<file path="config.mk">
export PLATFORM = asap7
export DESIGN_NAME = multi_digit_scoreboard
export DESIGN_NICKNAME = d
export VERILOG_FILES = /design/src/rtl/multi_digit_scoreboard.sv
export SDC_FILE = /design/constraint.sdc
export NUM_CORES = 1
export LEC_CHECK = 0
export ABC_AREA = 1
export BUFFER_PORTS_ARGS = -buffer_cell BUFx4_ASAP7_75t_R
export CAP_MARGIN = 10
export CORE_AREA = 1.2 1.2 19.2 19.4
export CORNER = TC
export DETAILED_ROUTE_END_ITERATION = 16
export DIE_AREA = 0 0 20.4 20.6
export HOLD_SLACK_MARGIN = 2.0
export SETUP_SLACK_MARGIN = 2.0
export SYNTH_ARGS = -nofsm -noshare
export SYNTH_HDL_FRONTEND = slang
export SYNTH_SLANG_ARGS = --single-unit
</file>
<file path="constraint.sdc">
# times in ps, capacitances in fF
create_clock -name clk -period 690 [get_ports clk]
set_input_delay 138 -clock clk [delete_from_list [all_inputs] [get_ports clk]]
set_output_delay 138 -clock clk [all_outputs]
set_load 2 [all_outputs]
</file>
<file path="src/rtl/multi_digit_scoreboard.sv">
// BCD scoreboard with debounced +1/+10/-1 buttons and a hold-to-clear button.
// Optional decrement path is built only when SCOREBOARD_DEC_EN is defined.
module multi_digit_scoreboard #(
  parameter int unsigned NUM_DIGITS      = 2,
  parameter int unsigned DEBOUNCE_CYCLES = 500000,
  parameter int unsigned HOLD_CYCLES     = 100000000,
  parameter int unsigned WRAP            = 0
) (
  input  logic                    clk,
  input  logic                    rst_n,
  input  logic                    inc1_btn_n,
  input  logic                    inc10_btn_n,
  input  logic                    dec1_btn_n,
  input  logic                    reset_btn_n,
  output logic [4*NUM_DIGITS-1:0] score_bcd,
  output logic [7*NUM_DIGITS-1:0] hex,
  output logic                    overflow
);

  localparam int unsigned DW = (DEBOUNCE_CYCLES > 1) ? $clog2(DEBOUNCE_CYCLES) : 1;
  localparam int unsigned HW = (HOLD_CYCLES > 1) ? $clog2(HOLD_CYCLES) : 1;
  localparam logic [4*NUM_DIGITS-1:0] MAX_BCD = {NUM_DIGITS{4'h9}};

  // Channel order: 0 inc1, 1 inc10, 2 reset, 3 dec (when built).
`ifdef SCOREBOARD_DEC_EN
  localparam int unsigned NB = 4;
  logic [NB-1:0] btn_raw;
  assign btn_raw = {dec1_btn_n, reset_btn_n, inc10_btn_n, inc1_btn_n};
`else
  localparam int unsigned NB = 3;
  logic [NB-1:0] btn_raw;
  logic          unused_dec;
  assign btn_raw    = {reset_btn_n, inc10_btn_n, inc1_btn_n};
  assign unused_dec = dec1_btn_n;
`endif

  logic [NB-1:0] sync1_q, sync2_q, acc_q, acc_prev_q, fall;
  logic [DW-1:0] db_cnt_q [NB];

  always_ff @(posedge clk or negedge rst_n) begin
    if (!rst_n) begin
      sync1_q    <= '1;
      sync2_q    <= '1;
      acc_q      <= '1;
      acc_prev_q <= '1;
      for (int i = 0; i < int'(NB); i++) db_cnt_q[i] <= '0;
    end else begin
      sync1_q    <= btn_raw;
      sync2_q    <= sync1_q;
      acc_prev_q <= acc_q;
      for (int i = 0; i < int'(NB); i++) begin
        if (sync2_q[i] == acc_q[i]) begin
          db_cnt_q[i] <= '0;
        end else if (db_cnt_q[i] == DW'(DEBOUNCE_CYCLES - 1)) begin
          acc_q[i]    <= sync2_q[i];
          db_cnt_q[i] <= '0;
        end else begin
          db_cnt_q[i] <= db_cnt_q[i] + 1'b1;
        end
      end
    end
  end

  assign fall = acc_prev_q & ~acc_q;

  logic inc1_q, inc10_q, dec_q, clr_q, hold_done_q, unused_fall;
  logic [HW-1:0] hold_cnt_q;

  // The reset channel is level-driven, so its edge is not needed.
  assign unused_fall = fall[2];

  always_ff @(posedge clk or negedge rst_n) begin
    if (!rst_n) begin
      inc1_q      <= 1'b0;
      inc10_q     <= 1'b0;
      clr_q       <= 1'b0;
      hold_done_q <= 1'b0;
      hold_cnt_q  <= '0;
    end else begin
      inc1_q  <= fall[0];
      inc10_q <= fall[1];
      clr_q   <= 1'b0;
      if (acc_q[2]) begin
        hold_cnt_q  <= '0;
        hold_done_q <= 1'b0;
      end else if (!hold_done_q) begin
        if (hold_cnt_q == HW'(HOLD_CYCLES - 1)) begin
          clr_q       <= 1'b1;
          hold_done_q <= 1'b1;
          hold_cnt_q  <= '0;
        end else begin
          hold_cnt_q <= hold_cnt_q + 1'b1;
        end
      end
    end
  end

`ifdef SCOREBOARD_DEC_EN
  always_ff @(posedge clk or negedge rst_n) begin
    if (!rst_n) dec_q <= 1'b0;
    else        dec_q <= fall[3];
  end
`else
  assign dec_q = 1'b0;
`endif

  logic [4*NUM_DIGITS-1:0] score_d;
  logic                    ovf_d;

  always_comb begin
    logic       carry;
    logic [4:0] sum;
    logic [3:0] dig;
    score_d = score_bcd;
    ovf_d   = overflow;
    carry   = 1'b0;
    sum     = '0;
    dig     = '0;
    if (clr_q) begin
      score_d = '0;
      ovf_d   = 1'b0;
    end else if (inc1_q || inc10_q) begin
      for (int i = 0; i < int'(NUM_DIGITS); i++) begin
        sum = {1'b0, score_bcd[4*i +: 4]} + {4'd0, carry};
        if (i == 0) sum = sum + {4'd0, inc1_q};
        if (i == 1) sum = sum + {4'd0, inc10_q};
        if (sum > 5'd9) begin
          score_d[4*i +: 4] = 4'(sum - 5'd10);
          carry             = 1'b1;
        end else begin
          score_d[4*i +: 4] = sum[3:0];
          carry             = 1'b0;
        end
      end
      if (carry) begin
        ovf_d = 1'b1;
        if (WRAP == 0) score_d = MAX_BCD;
      end
    end else if (dec_q) begin
      carry = 1'b1;  // borrow
      for (int i = 0; i < int'(NUM_DIGITS); i++) begin
        dig = score_bcd[4*i +: 4];
        if (carry && dig == 4'd0) begin
          score_d[4*i +: 4] = 4'd9;
        end else begin
          score_d[4*i +: 4] = dig - {3'd0, carry};
          carry             = 1'b0;
        end
      end
      // A borrow out of the top digit leaves all nines, which is MAX for wrap mode.
      if (carry) begin
        ovf_d = 1'b1;
        if (WRAP == 0) score_d = '0;
      end
    end
  end

  always_ff @(posedge clk or negedge rst_n) begin
    if (!rst_n) begin
      score_bcd <= '0;
      overflow  <= 1'b0;
    end else begin
      score_bcd <= score_d;
      overflow  <= ovf_d;
    end
  end

  function automatic logic [6:0] seg(input logic [3:0] d);
    case (d)
      4'd0:    seg = 7'h40;
      4'd1:    seg = 7'h79;
      4'd2:    seg = 7'h24;
      4'd3:    seg = 7'h30;
      4'd4:    seg = 7'h19;
      4'd5:    seg = 7'h12;
      4'd6:    seg = 7'h02;
      4'd7:    seg = 7'h78;
      4'd8:    seg = 7'h00;
      4'd9:    seg = 7'h10;
      default: seg = 7'h7F;
    endcase
  endfunction

  always_comb begin
    logic lead;
    lead = 1'b1;
    hex  = '1;
    for (int i = int'(NUM_DIGITS) - 1; i >= 0; i--) begin
      if (score_bcd[4*i +: 4] != 4'd0) lead = 1'b0;
      hex[7*i +: 7] = (lead && i != 0) ? 7'h7F : seg(score_bcd[4*i +: 4]);
    end
  end

endmodule
</file>
==> results.toml, run 1 <==
[logic_synthesis]
synth.yosys.seq_area_share_pct = 42.8
synth.distinct_cells = 38
synth_cells = 693
ys_seq_elements = 108
yosysWarnings = 1
netlist.area_leader.share_pct = 42.8
syn_avg_cell_area_um2 = 0.138
yosys.area.top_type = "DFFASRHQNx1"
synthTopCellsByArea = "DFFASRHQNx1 (43%), NAND2x1 (8.0%), NOR2x1 (6.4%), AND3x1 (5.1%), INVx1 (4.7%)"
synth_area_um2 = 95.7

[power]
power.leakage_nw = 78.0
seq_power_share_pct = 48.3
clock_power_share_pct = 45.3
ir_drop_v = 0.000875
p_sw_mw = 0.0735
power.internal_mw = 0.151
pwr-share-comb_pct = 6.5
p_per_area_mw_per_mm2 = 2080
p_sw_share_pct = 32.7
finalPower_mw = 0.225

[die]
num_rows = 66
die_y_um = 20.6
initial_core_util_pct = 30.0
die_x_um = 20.4
fp.coreArea_um2 = 319
ios = 29
die-area_um2 = 420

[worst_setup_path]
cp_max_fo = 7
crit_top_cell = "AO21x1"
cp_num_cells = 5
critical_path_class = "reg -> out"
reg2reg_depth = 5
worstPathCellList = "INVx2 > AO21x1 > AO21x1 > AO32x1 > BUFx4"
worstPathRequired_ps = 552
startpoint_type = "flop"
cp_slowest_cell = "DFFASRHQNx1"
crit_buf_inv = 2
crit_family = "compound AO/OA/AOI/OAI gates"
arrival_ps = 300
cp-end-kind = "output pin"
cpPeakStageDelay_ps = 85

[final_layout]
postLayoutCellArea_um2 = 108
area_growth_pct = 13.1
nFillCells = 1530
layoutNonFillerInstCount = 970
final_core_util_pct = 33.9
layout_common_cells = "DFFASRHQNx1 (108), TIEHIx1 (108), INVx1 (102), NAND2x1 (87), NOR2x1 (70)"
nets = 840
antennaDiodeCount = 0
multiInputGateArea_um2 = 48.9
drive_above_1_share_pct = 20.4
regArea_um2 = 40.9

[timing]
max_freq_mhz = 2280
hold_viol = 0
finalClockSkew_ps = 5.55
finalSetupViolCount = 0
rsz0062_at_grt = "no"
drv_slew = 0
tns_ps = 0
hold_ws_ps = 45.5
worst_pin_slew_ps = 176
max_slew_margin_pct = 45.0
min_period_ps = 438
setup_slack_ps = 252
fin_crit_sh_pct = 63.4

[clocking]
h-tree-depth = 3
hold_buffers = 0
cts_tree = "done"
cts_buffers = 9
cts_root_buf = "BUFx4"
clk_path_buf_depth = 2
clock_sinks = 108
cts_setup_buffers = 0
clock_latency_ps = 68
post_cts_resized = 0
clk_pin_slew_ps = 30

[global_routing]
grt_max_degree = 63
grt_pass1_wl_mm = 2.53
grt_overflow = 0
grtUsageTotal_pct = 4.50
first_global_vias = 5406

[routing]
routed_wl_mm = 1.52
drt-initial-drc-count = 121
drc_errors = 0
via_per_inst = 6.07
vias = 5887
wl_per_cell_um = 1.56
firstDrtPassIters = 4
ant_nets = 0

[placement]
placed_area_um2 = 106
dp_cells = 954
dp_slack_ps = 315
gp_congestion = 0.551
io_buffers = 27
dp_hpwl_mm = 1.14

[min_path]
whs_path_depth = 1
hold_path.class = "reg -> reg"

[job]
maxCapViolCount = 0

[outcome]
outcome = "completed"
Yosys cell counts, drive strengths merged:
master       n
INV        114
DFFASRHQN  108
NAND2      100
NOR2        90
AND3        61
AND2        36
AO21        35
AOI21       21
OA21        18
OAI21       18
XOR2        18
AND4        17
NAND3       15
NOR3        10
BUF          7
OR3          6
AOI211       4
AO32         3
OAI22        3
AO22         2
OR2          2
FA           1
OA211        1
OR4          1
TIEHI        1
XNOR2        1
registers in the layout (all words and copies together), names as in the netlist:
name and flops:
hold_done_q 1, acc_q 3, overflow 1, sync1_q 3, inc1_q 1, score_bcd 8
sync2_q 3, acc_prev_q 2, clr_q 1, db_cnt_q 57, inc10_q 1, hold_cnt_q 27
path summary, 6_finish.rpt:
path | startpoint | end | slack [ps]
min reg2reg | sync1_q[0]$_DFF_PN1_ | sync2_q[0]$_DFF_PN1_ | 45
max | score_bcd[1]$_DFFE_PN0P_ | hex[3] | 252
max in group asynchronous | rst_n | sync2_q[2]$_DFF_PN1_ | 460
max reg2reg | acc_q[2]$_DFFE_PN1P_ | hold_cnt_q[6]$_DFFE_PN0P_ | 315
min in group asynchronous | rst_n | db_cnt_q[13]$_DFF_PN0_ | 91
min | sync1_q[0]$_DFF_PN1_ | sync2_q[0]$_DFF_PN1_ | 45
power groups by stage:
stage          logic, mW  registers (mW)  clock network [mW]
3_3_place_gp      0.0146           0.112                   0
5_1_grt           0.0159           0.109               0.111
6_report          0.0145           0.109               0.102
3_5_place_dp      0.0146           0.112                   0
4_1_cts           0.0146           0.109               0.105
2_1_floorplan    0.00930           0.112                   0
worst reg2reg max path, delay by kind of cell, from the launching register on:
family / cells / stage delay (ps)
buf+inv: 1 / 52
flops: 1 / 130
simple gates: 4 / 178
per-layer routing:
metal | wire [um] | part of all wire, % | vias up | GRT usage, %
M4 | 80 | 5.3 | 20 | 1.22
M6 | 0 | 0 | 0 | 0
M3 | 734 | 48 | 154 | 8.60
M1 | - | - | 2371 | -
M5 | 25 | 1.7 | 0 | 1.06
M7 | 0 | 0 | - | 0
M2 | 674 | 44 | 3342 | 11.1
cells by family (layout without fill, tap and decap cells):
group	count (synthesis)	in the layout	share of synthesized area [%]
DFF	108	108	42.8
buffers and inverters	121	159	6.11
other	1	108	0.0457
AOI/OAI and AO/OA	105	105	11.8
adders and majority gates	1	1	0.213
xor gates and xnor gates	19	19	3.23
and+or+nand+nor	338	338	35.8
cell type report:
cell class / instances / area share (%)
Clock buffer: 14 / 1.43
Timing Repair Buffer: 29 / 2.71
Sequential cell: 108 / 37.8
Clock inverter: 2 / 0.175
Multi-Input combinational cell: 463 / 45.2
Tie cell: 108 / 4.36
Tap cell: 132 / 3.56
Inverter: 114 / 4.78
No activity file was read; power rests on OpenSTA's default activity.
==> inputs of run 2 (changes only) <==
==> constraint.sdc (replaced) <==
# times in ps, capacitances in fF
create_clock -name clk -period 458 [get_ports clk]
set_input_delay 91.6 -clock clk [delete_from_list [all_inputs] [get_ports clk]]
set_output_delay 91.6 -clock clk [all_outputs]
set_load 2 [all_outputs]
==> results.toml, run 2 (same netlist as run 1, synthesis figures left out) <==
[timing]
fin_crit_sh_pct = 85.5
max_freq_mhz = 2550
finalSetupViolCount = 0
hold_ws_ps = 26.5
hold_viol = 0
min_period_ps = 392
tns_ps = 0
max_slew_margin_pct = 45.1
drv_slew = 0
rsz0062_at_grt = "no"
finalClockSkew_ps = 5.45
worst_pin_slew_ps = 176

[routing]
ant_nets = 0
vias = 5884
firstDrtPassIters = 4
wl_per_cell_um = 1.58
drt-initial-drc-count = 69
via_per_inst = 6.05
routed_wl_mm = 1.54
drc_errors = 0

[die]
num_rows = 66
die_y_um = 20.6
die-area_um2 = 420
initial_core_util_pct = 30.0
ios = 29
die_x_um = 20.4
fp.coreArea_um2 = 319

[worst_setup_path]
r2r_slack_ps = 141
crit_buf_inv = 2
worstPathRequired_ps = 366
worstPathCellList = "INVx2 > AO21x1 > AO21x1 > AO32x1 > BUFx4"
cp-end-kind = "output pin"
r2r-end = "score_bcd[2]$_DFFE_PN0P_"
cpPeakStageDelay_ps = 86
cp_max_fo = 7
startpoint_type = "flop"
crit_family = "compound AO/OA/AOI/OAI gates"
cp_slowest_cell = "DFFASRHQNx1"
reg2reg_from = "score_bcd[0]$_DFFE_PN0P_"
reg2reg_depth = 8
arrival_ps = 300
crit_top_cell = "AO21x1"
critical_path_class = "reg -> out"

[min_path]
whs_path_depth = 1
holdPathEnd = "sync1_q[2]$_DFF_PN1_"
hold_path.class = "in -> reg"
holdCritStartpoint = "reset_btn_n"

[global_routing]
grt_max_degree = 64
grtUsageTotal_pct = 4.61
grt_overflow = 0
first_global_vias = 5553
grt_pass1_wl_mm = 2.60

[clocking]
h-tree-depth = 3
post_cts_resized = 0
clk_pin_slew_ps = 30
cts_setup_buffers = 0
clock_sinks = 108
clock_latency_ps = 69
clk_path_buf_depth = 2
cts_buffers = 9
cts_tree = "done"
cts_root_buf = "BUFx4"
hold_buffers = 0

[final_layout]
reg.largest.list = "db_cnt_q (57), hold_cnt_q (27), score_bcd (8)"
final_core_util_pct = 34.0
layout_common_cells = "DFFASRHQNx1 (108), TIEHIx1 (108), INVx1 (102), NAND2x1 (87), NOR2x1 (70)"
largest_reg_flops = 57
postLayoutCellArea_um2 = 109
antennaDiodeCount = 0
nets = 842
drive_above_1_share_pct = 20.6
area_growth_pct = 13.6
top_register = "db_cnt_q"

[placement]
gp_congestion = 0.538
dp_hpwl_mm = 1.16
placed_area_um2 = 107
io_buffers = 27

[power]
p_sw_share_pct = 31.1
power.leakage_nw = 78.8
p_sw_mw = 0.111
finalPower_mw = 0.358
seq_power_share_pct = 45.7
ir_drop_v = 0.00140
clock_power_share_pct = 48.0
power.internal_mw = 0.246
p_per_area_mw_per_mm2 = 3290
pwr-share-comb_pct = 6.2

[outcome]
outcome = "completed"

[job]
maxCapViolCount = 0
[run 2: changes by cell type in the layout (fill, tap and decap cells not counted)]
cell	before	now
BUFx10	2	3
BUFx2	3	1
BUFx3	2	4
BUFx8	0	2
INVx4	1	0
[run 2: final cells by class]
| cell class | count | area [um^2] |
|---|---|---|
| clock buffer | 15 | 1.95 |
| clock inverter | 1 | 0.102 |
| fill | 1526 | 211 |
| inverter | 114 | 5.18 |
| multi-input combinational | 463 | 48.9 |
| sequential | 108 | 40.9 |
| tap | 132 | 3.85 |
| tie | 108 | 4.72 |
| timing repair buffer | 31 | 3.11 |
[run 2: worst max path at each step]
| stage | start | end | slack (ps) | cells past startpoint |
|---|---|---|---|---|
| after floorplan | score_bcd[0]$_DFFE_PN0P_ | score_bcd[2]$_DFFE_PN0P_ | 156 | 9 |
| after global placement | score_bcd[1]$_DFFE_PN0P_ | hex[3] | 141 | 5 |
| after detailed placement | score_bcd[0]$_DFFE_PN0P_ | score_bcd[2]$_DFFE_PN0P_ | 142 | 8 |
| after CTS | score_bcd[1]$_DFFE_PN0P_ | hex[3] | 64 | 5 |
| after global routing | score_bcd[1]$_DFFE_PN0P_ | hex[3] | 50 | 5 |
| final | score_bcd[1]$_DFFE_PN0P_ | hex[3] | 66 | 5 |
[run 2: metal layers]
| metal | wire length (um) | track usage, % |
|---|---|---|
| M7 | 0 | 0 |
| M6 | 0 | 0 |
| M5 | 16 | 0.751 |
| M4 | 86 | 1.46 |
| M3 | 758 | 9.25 |
| M2 | 675 | 11.0 |
[run 2: per-stage QoR]
stage	instances	setup WS (ps)
5_1_grt	972	50.3
6_report	972	66.3
4_1_cts	972	63.9
3_3_place_gp	956	141
2_1_floorplan	800	156
3_5_place_dp	956	142
[run 2: power by group through the flow]
| stage | Combinational [mW] | Sequential (mW) | Clock (mW) |
|---|---|---|---|
| 2_1_floorplan | 0.0140 | 0.169 | 0 |
| 3_3_place_gp | 0.0222 | 0.169 | 0 |
| 3_5_place_dp | 0.0223 | 0.169 | 0 |
| 4_1_cts | 0.0223 | 0.164 | 0.177 |
| 5_1_grt | 0.0243 | 0.164 | 0.184 |
| 6_report | 0.0222 | 0.164 | 0.172 |
==> inputs of run 3 (changes only) <==
--- a/config.mk
+++ b/config.mk
@@ -10,9 +10,11 @@
 export CAP_MARGIN = 10
 export CORE_AREA = 1.2 1.2 19.2 19.4
 export CORNER = TC
+export CTS_CLUSTER_DIAMETER = 5
 export DETAILED_ROUTE_END_ITERATION = 16
 export DIE_AREA = 0 0 20.4 20.6
-export HOLD_SLACK_MARGIN = 2.0
+export HOLD_SLACK_MARGIN = 10.0
+export PLACE_DENSITY = 0.57
 export SETUP_SLACK_MARGIN = 2.0
 export SYNTH_ARGS = -nofsm -noshare
 export SYNTH_HDL_FRONTEND = slang
==> results.toml, run 3 (same netlist as run 1, synthesis figures left out) <==
[outcome]
outcome = "completed"

[die]
num_rows = 66
ios = 29
fp.coreArea_um2 = 319
die-area_um2 = 420
initial_core_util_pct = 30.0
die_y_um = 20.6
die_x_um = 20.4

[final_layout]
nFillCells = 1569
nets = 841
largest_reg_flops = 57
antennaDiodeCount = 0
reg.largest.list = "db_cnt_q (57), hold_cnt_q (27), score_bcd (8)"
final_core_util_pct = 34.0
layout_common_cells = "DFFASRHQNx1 (108), TIEHIx1 (108), INVx1 (102), NAND2x1 (87), NOR2x1 (70)"
area_growth_pct = 13.5
drive_above_1_share_pct = 20.5
top_register = "db_cnt_q"

[routing]
via_per_inst = 6.13
vias = 5949
routed_wl_mm = 1.54
ant_nets = 0
drc_errors = 0
wl_per_cell_um = 1.58
drt-initial-drc-count = 107
firstDrtPassIters = 3

[worst_setup_path]
cp-end-kind = "output pin"
arrival_ps = 303
cp_slowest_cell = "DFFASRHQNx1"
startpoint_type = "flop"
cpPeakStageDelay_ps = 86
crit_start = "score_bcd[1]$_DFFE_PN0P_"
crit_top_cell = "AO21x1"
crit_buf_inv = 2
worstPathCellList = "INVx2 > AO21x1 > AO21x1 > AO32x1 > BUFx4"
crit_family = "compound AO/OA/AOI/OAI gates"
worstPathRequired_ps = 366
cp_max_fo = 7
critical_path_class = "reg -> out"
reg2reg_from = "score_bcd[0]$_DFFE_PN0P_"

[clocking]
cts_setup_buffers = 0
hold_buffers = 0
clock_sinks = 108
clk_path_buf_depth = 2
clk_pin_slew_ps = 32
post_cts_resized = 0
h-tree-depth = 3
cts_tree = "done"
cts_root_buf = "BUFx4"
cts_buffers = 9
clock_latency_ps = 69

[placement]
gp_congestion = 0.544
dp_hpwl_mm = 1.15
io_buffers = 27

[power]
p_sw_mw = 0.119
p_per_area_mw_per_mm2 = 3180
p_sw_share_pct = 34.5
power.leakage_nw = 78.4
ir_drop_v = 0.00136
finalPower_mw = 0.345
clock_power_share_pct = 46.2
pwr-share-comb_pct = 6.4
seq_power_share_pct = 47.4
power.internal_mw = 0.226

[global_routing]
grtUsageTotal_pct = 4.62
grt_overflow = 0
grt_pass1_wl_mm = 2.62
first_global_vias = 5564
grt_max_degree = 62

[timing]
tns_ps = 0
fin_crit_sh_pct = 86.2
max_slew_margin_pct = 48.3
max_freq_mhz = 2530
min_period_ps = 395
hold_viol = 0
rsz0062_at_grt = "no"
finalClockSkew_ps = 5.37
finalSetupViolCount = 0
drv_slew = 0
worst_pin_slew_ps = 166

[min_path]
holdCritStartpoint = "inc10_btn_n"
hold_path.class = "in -> reg"

[job]
maxCapViolCount = 0
==> run 3: cell types whose count changed in the layout (fill, tap and decap cells not counted) <==
| cell | change |
|---|---|
| INVx4 | +2 |
| BUFx8 | -2 |
| CKINVDCx5p33 | +1 |
| INVx5 | +1 |
| BUFx2 | -1 |
| BUFx6f | +1 |
| BUFx3 | -2 |
| BUFx10 | -1 |
==> run 3: layout make-up <==
| class | instances | area, um^2 | area share [%] |
|---|---|---|---|
| inverter | 114 | 5.18 | 4.76 |
| clock inverter | 5 | 0.700 | 0.644 |
| clock buffer | 11 | 1.33 | 1.22 |
| multi-input combinational | 463 | 48.9 | 45.0 |
| sequential | 108 | 40.9 | 37.7 |
| timing repair buffer | 30 | 3.08 | 2.83 |
| tie | 108 | 4.72 | 4.35 |
| tap | 132 | 3.85 | 3.54 |
==> run 3: layer usage <==
| metal | track usage, % | vias up | wire, um |
|---|---|---|---|
| M2 | 11.5 | 3405 | 697 |
| M1 | - | 2373 | - |
| M7 | 0 | - | 0 |
| M6 | 0 | 0 | 0 |
| M5 | 0.761 | 0 | 17 |
| M3 | 8.88 | 158 | 735 |
| M4 | 1.35 | 13 | 85 |
==> run 3: power by group through the flow <==
stage	Clock [mW]	Sequential, mW	Combinational (mW)
2_1_floorplan	0	0.169	0.0140
3_3_place_gp	0	0.169	0.0221
3_5_place_dp	0	0.169	0.0223
4_1_cts	0.165	0.163	0.0222
5_1_grt	0.172	0.164	0.0243
6_report	0.160	0.163	0.0221
==> run 3: final timing paths <==
| kind | cells past startpoint | slack, ps | endpoint |
|---|---|---|---|
| setup / recovery | 5 | 63 | hex[3] |
| hold / removal | 1 | 26 | sync1_q[1]$_DFF_PN1_ |
| setup reg to reg | 8 | 142 | score_bcd[2]$_DFFE_PN0P_ |
| hold reg to reg | 1 | 41 | sync2_q[0]$_DFF_PN1_ |
| max in group asynchronous | 2 | 302 | db_cnt_q[39]$_DFF_PN0_ |
| min in group asynchronous | 1 | 45 | db_cnt_q[18]$_DFF_PN0_ |
==> run 3: worst register-to-register path: cells and delay by family, from the launching register on <==
kind                     cells  stage delay [ps]
AND/OR/NAND/NOR              2               65
adder cells (fa/ha/maj)      1               35
buffers and inverters        2               45
AO/OA/AOI/OAI                3               75
flip-flops                   1               81
==> run 3: stage by stage <==
step           cells  worst slack (ps)  instance area [um^2]  hold slack (ps)
6_report         971              63.2                   109             25.8
2_1_floorplan    800               156                   100             46.6
5_1_grt          971              48.7                   109             18.9
4_1_cts          971              61.4                   109             22.7
3_5_place_dp     955               142                   107             47.0
3_3_place_gp     955               142                   107             47.0
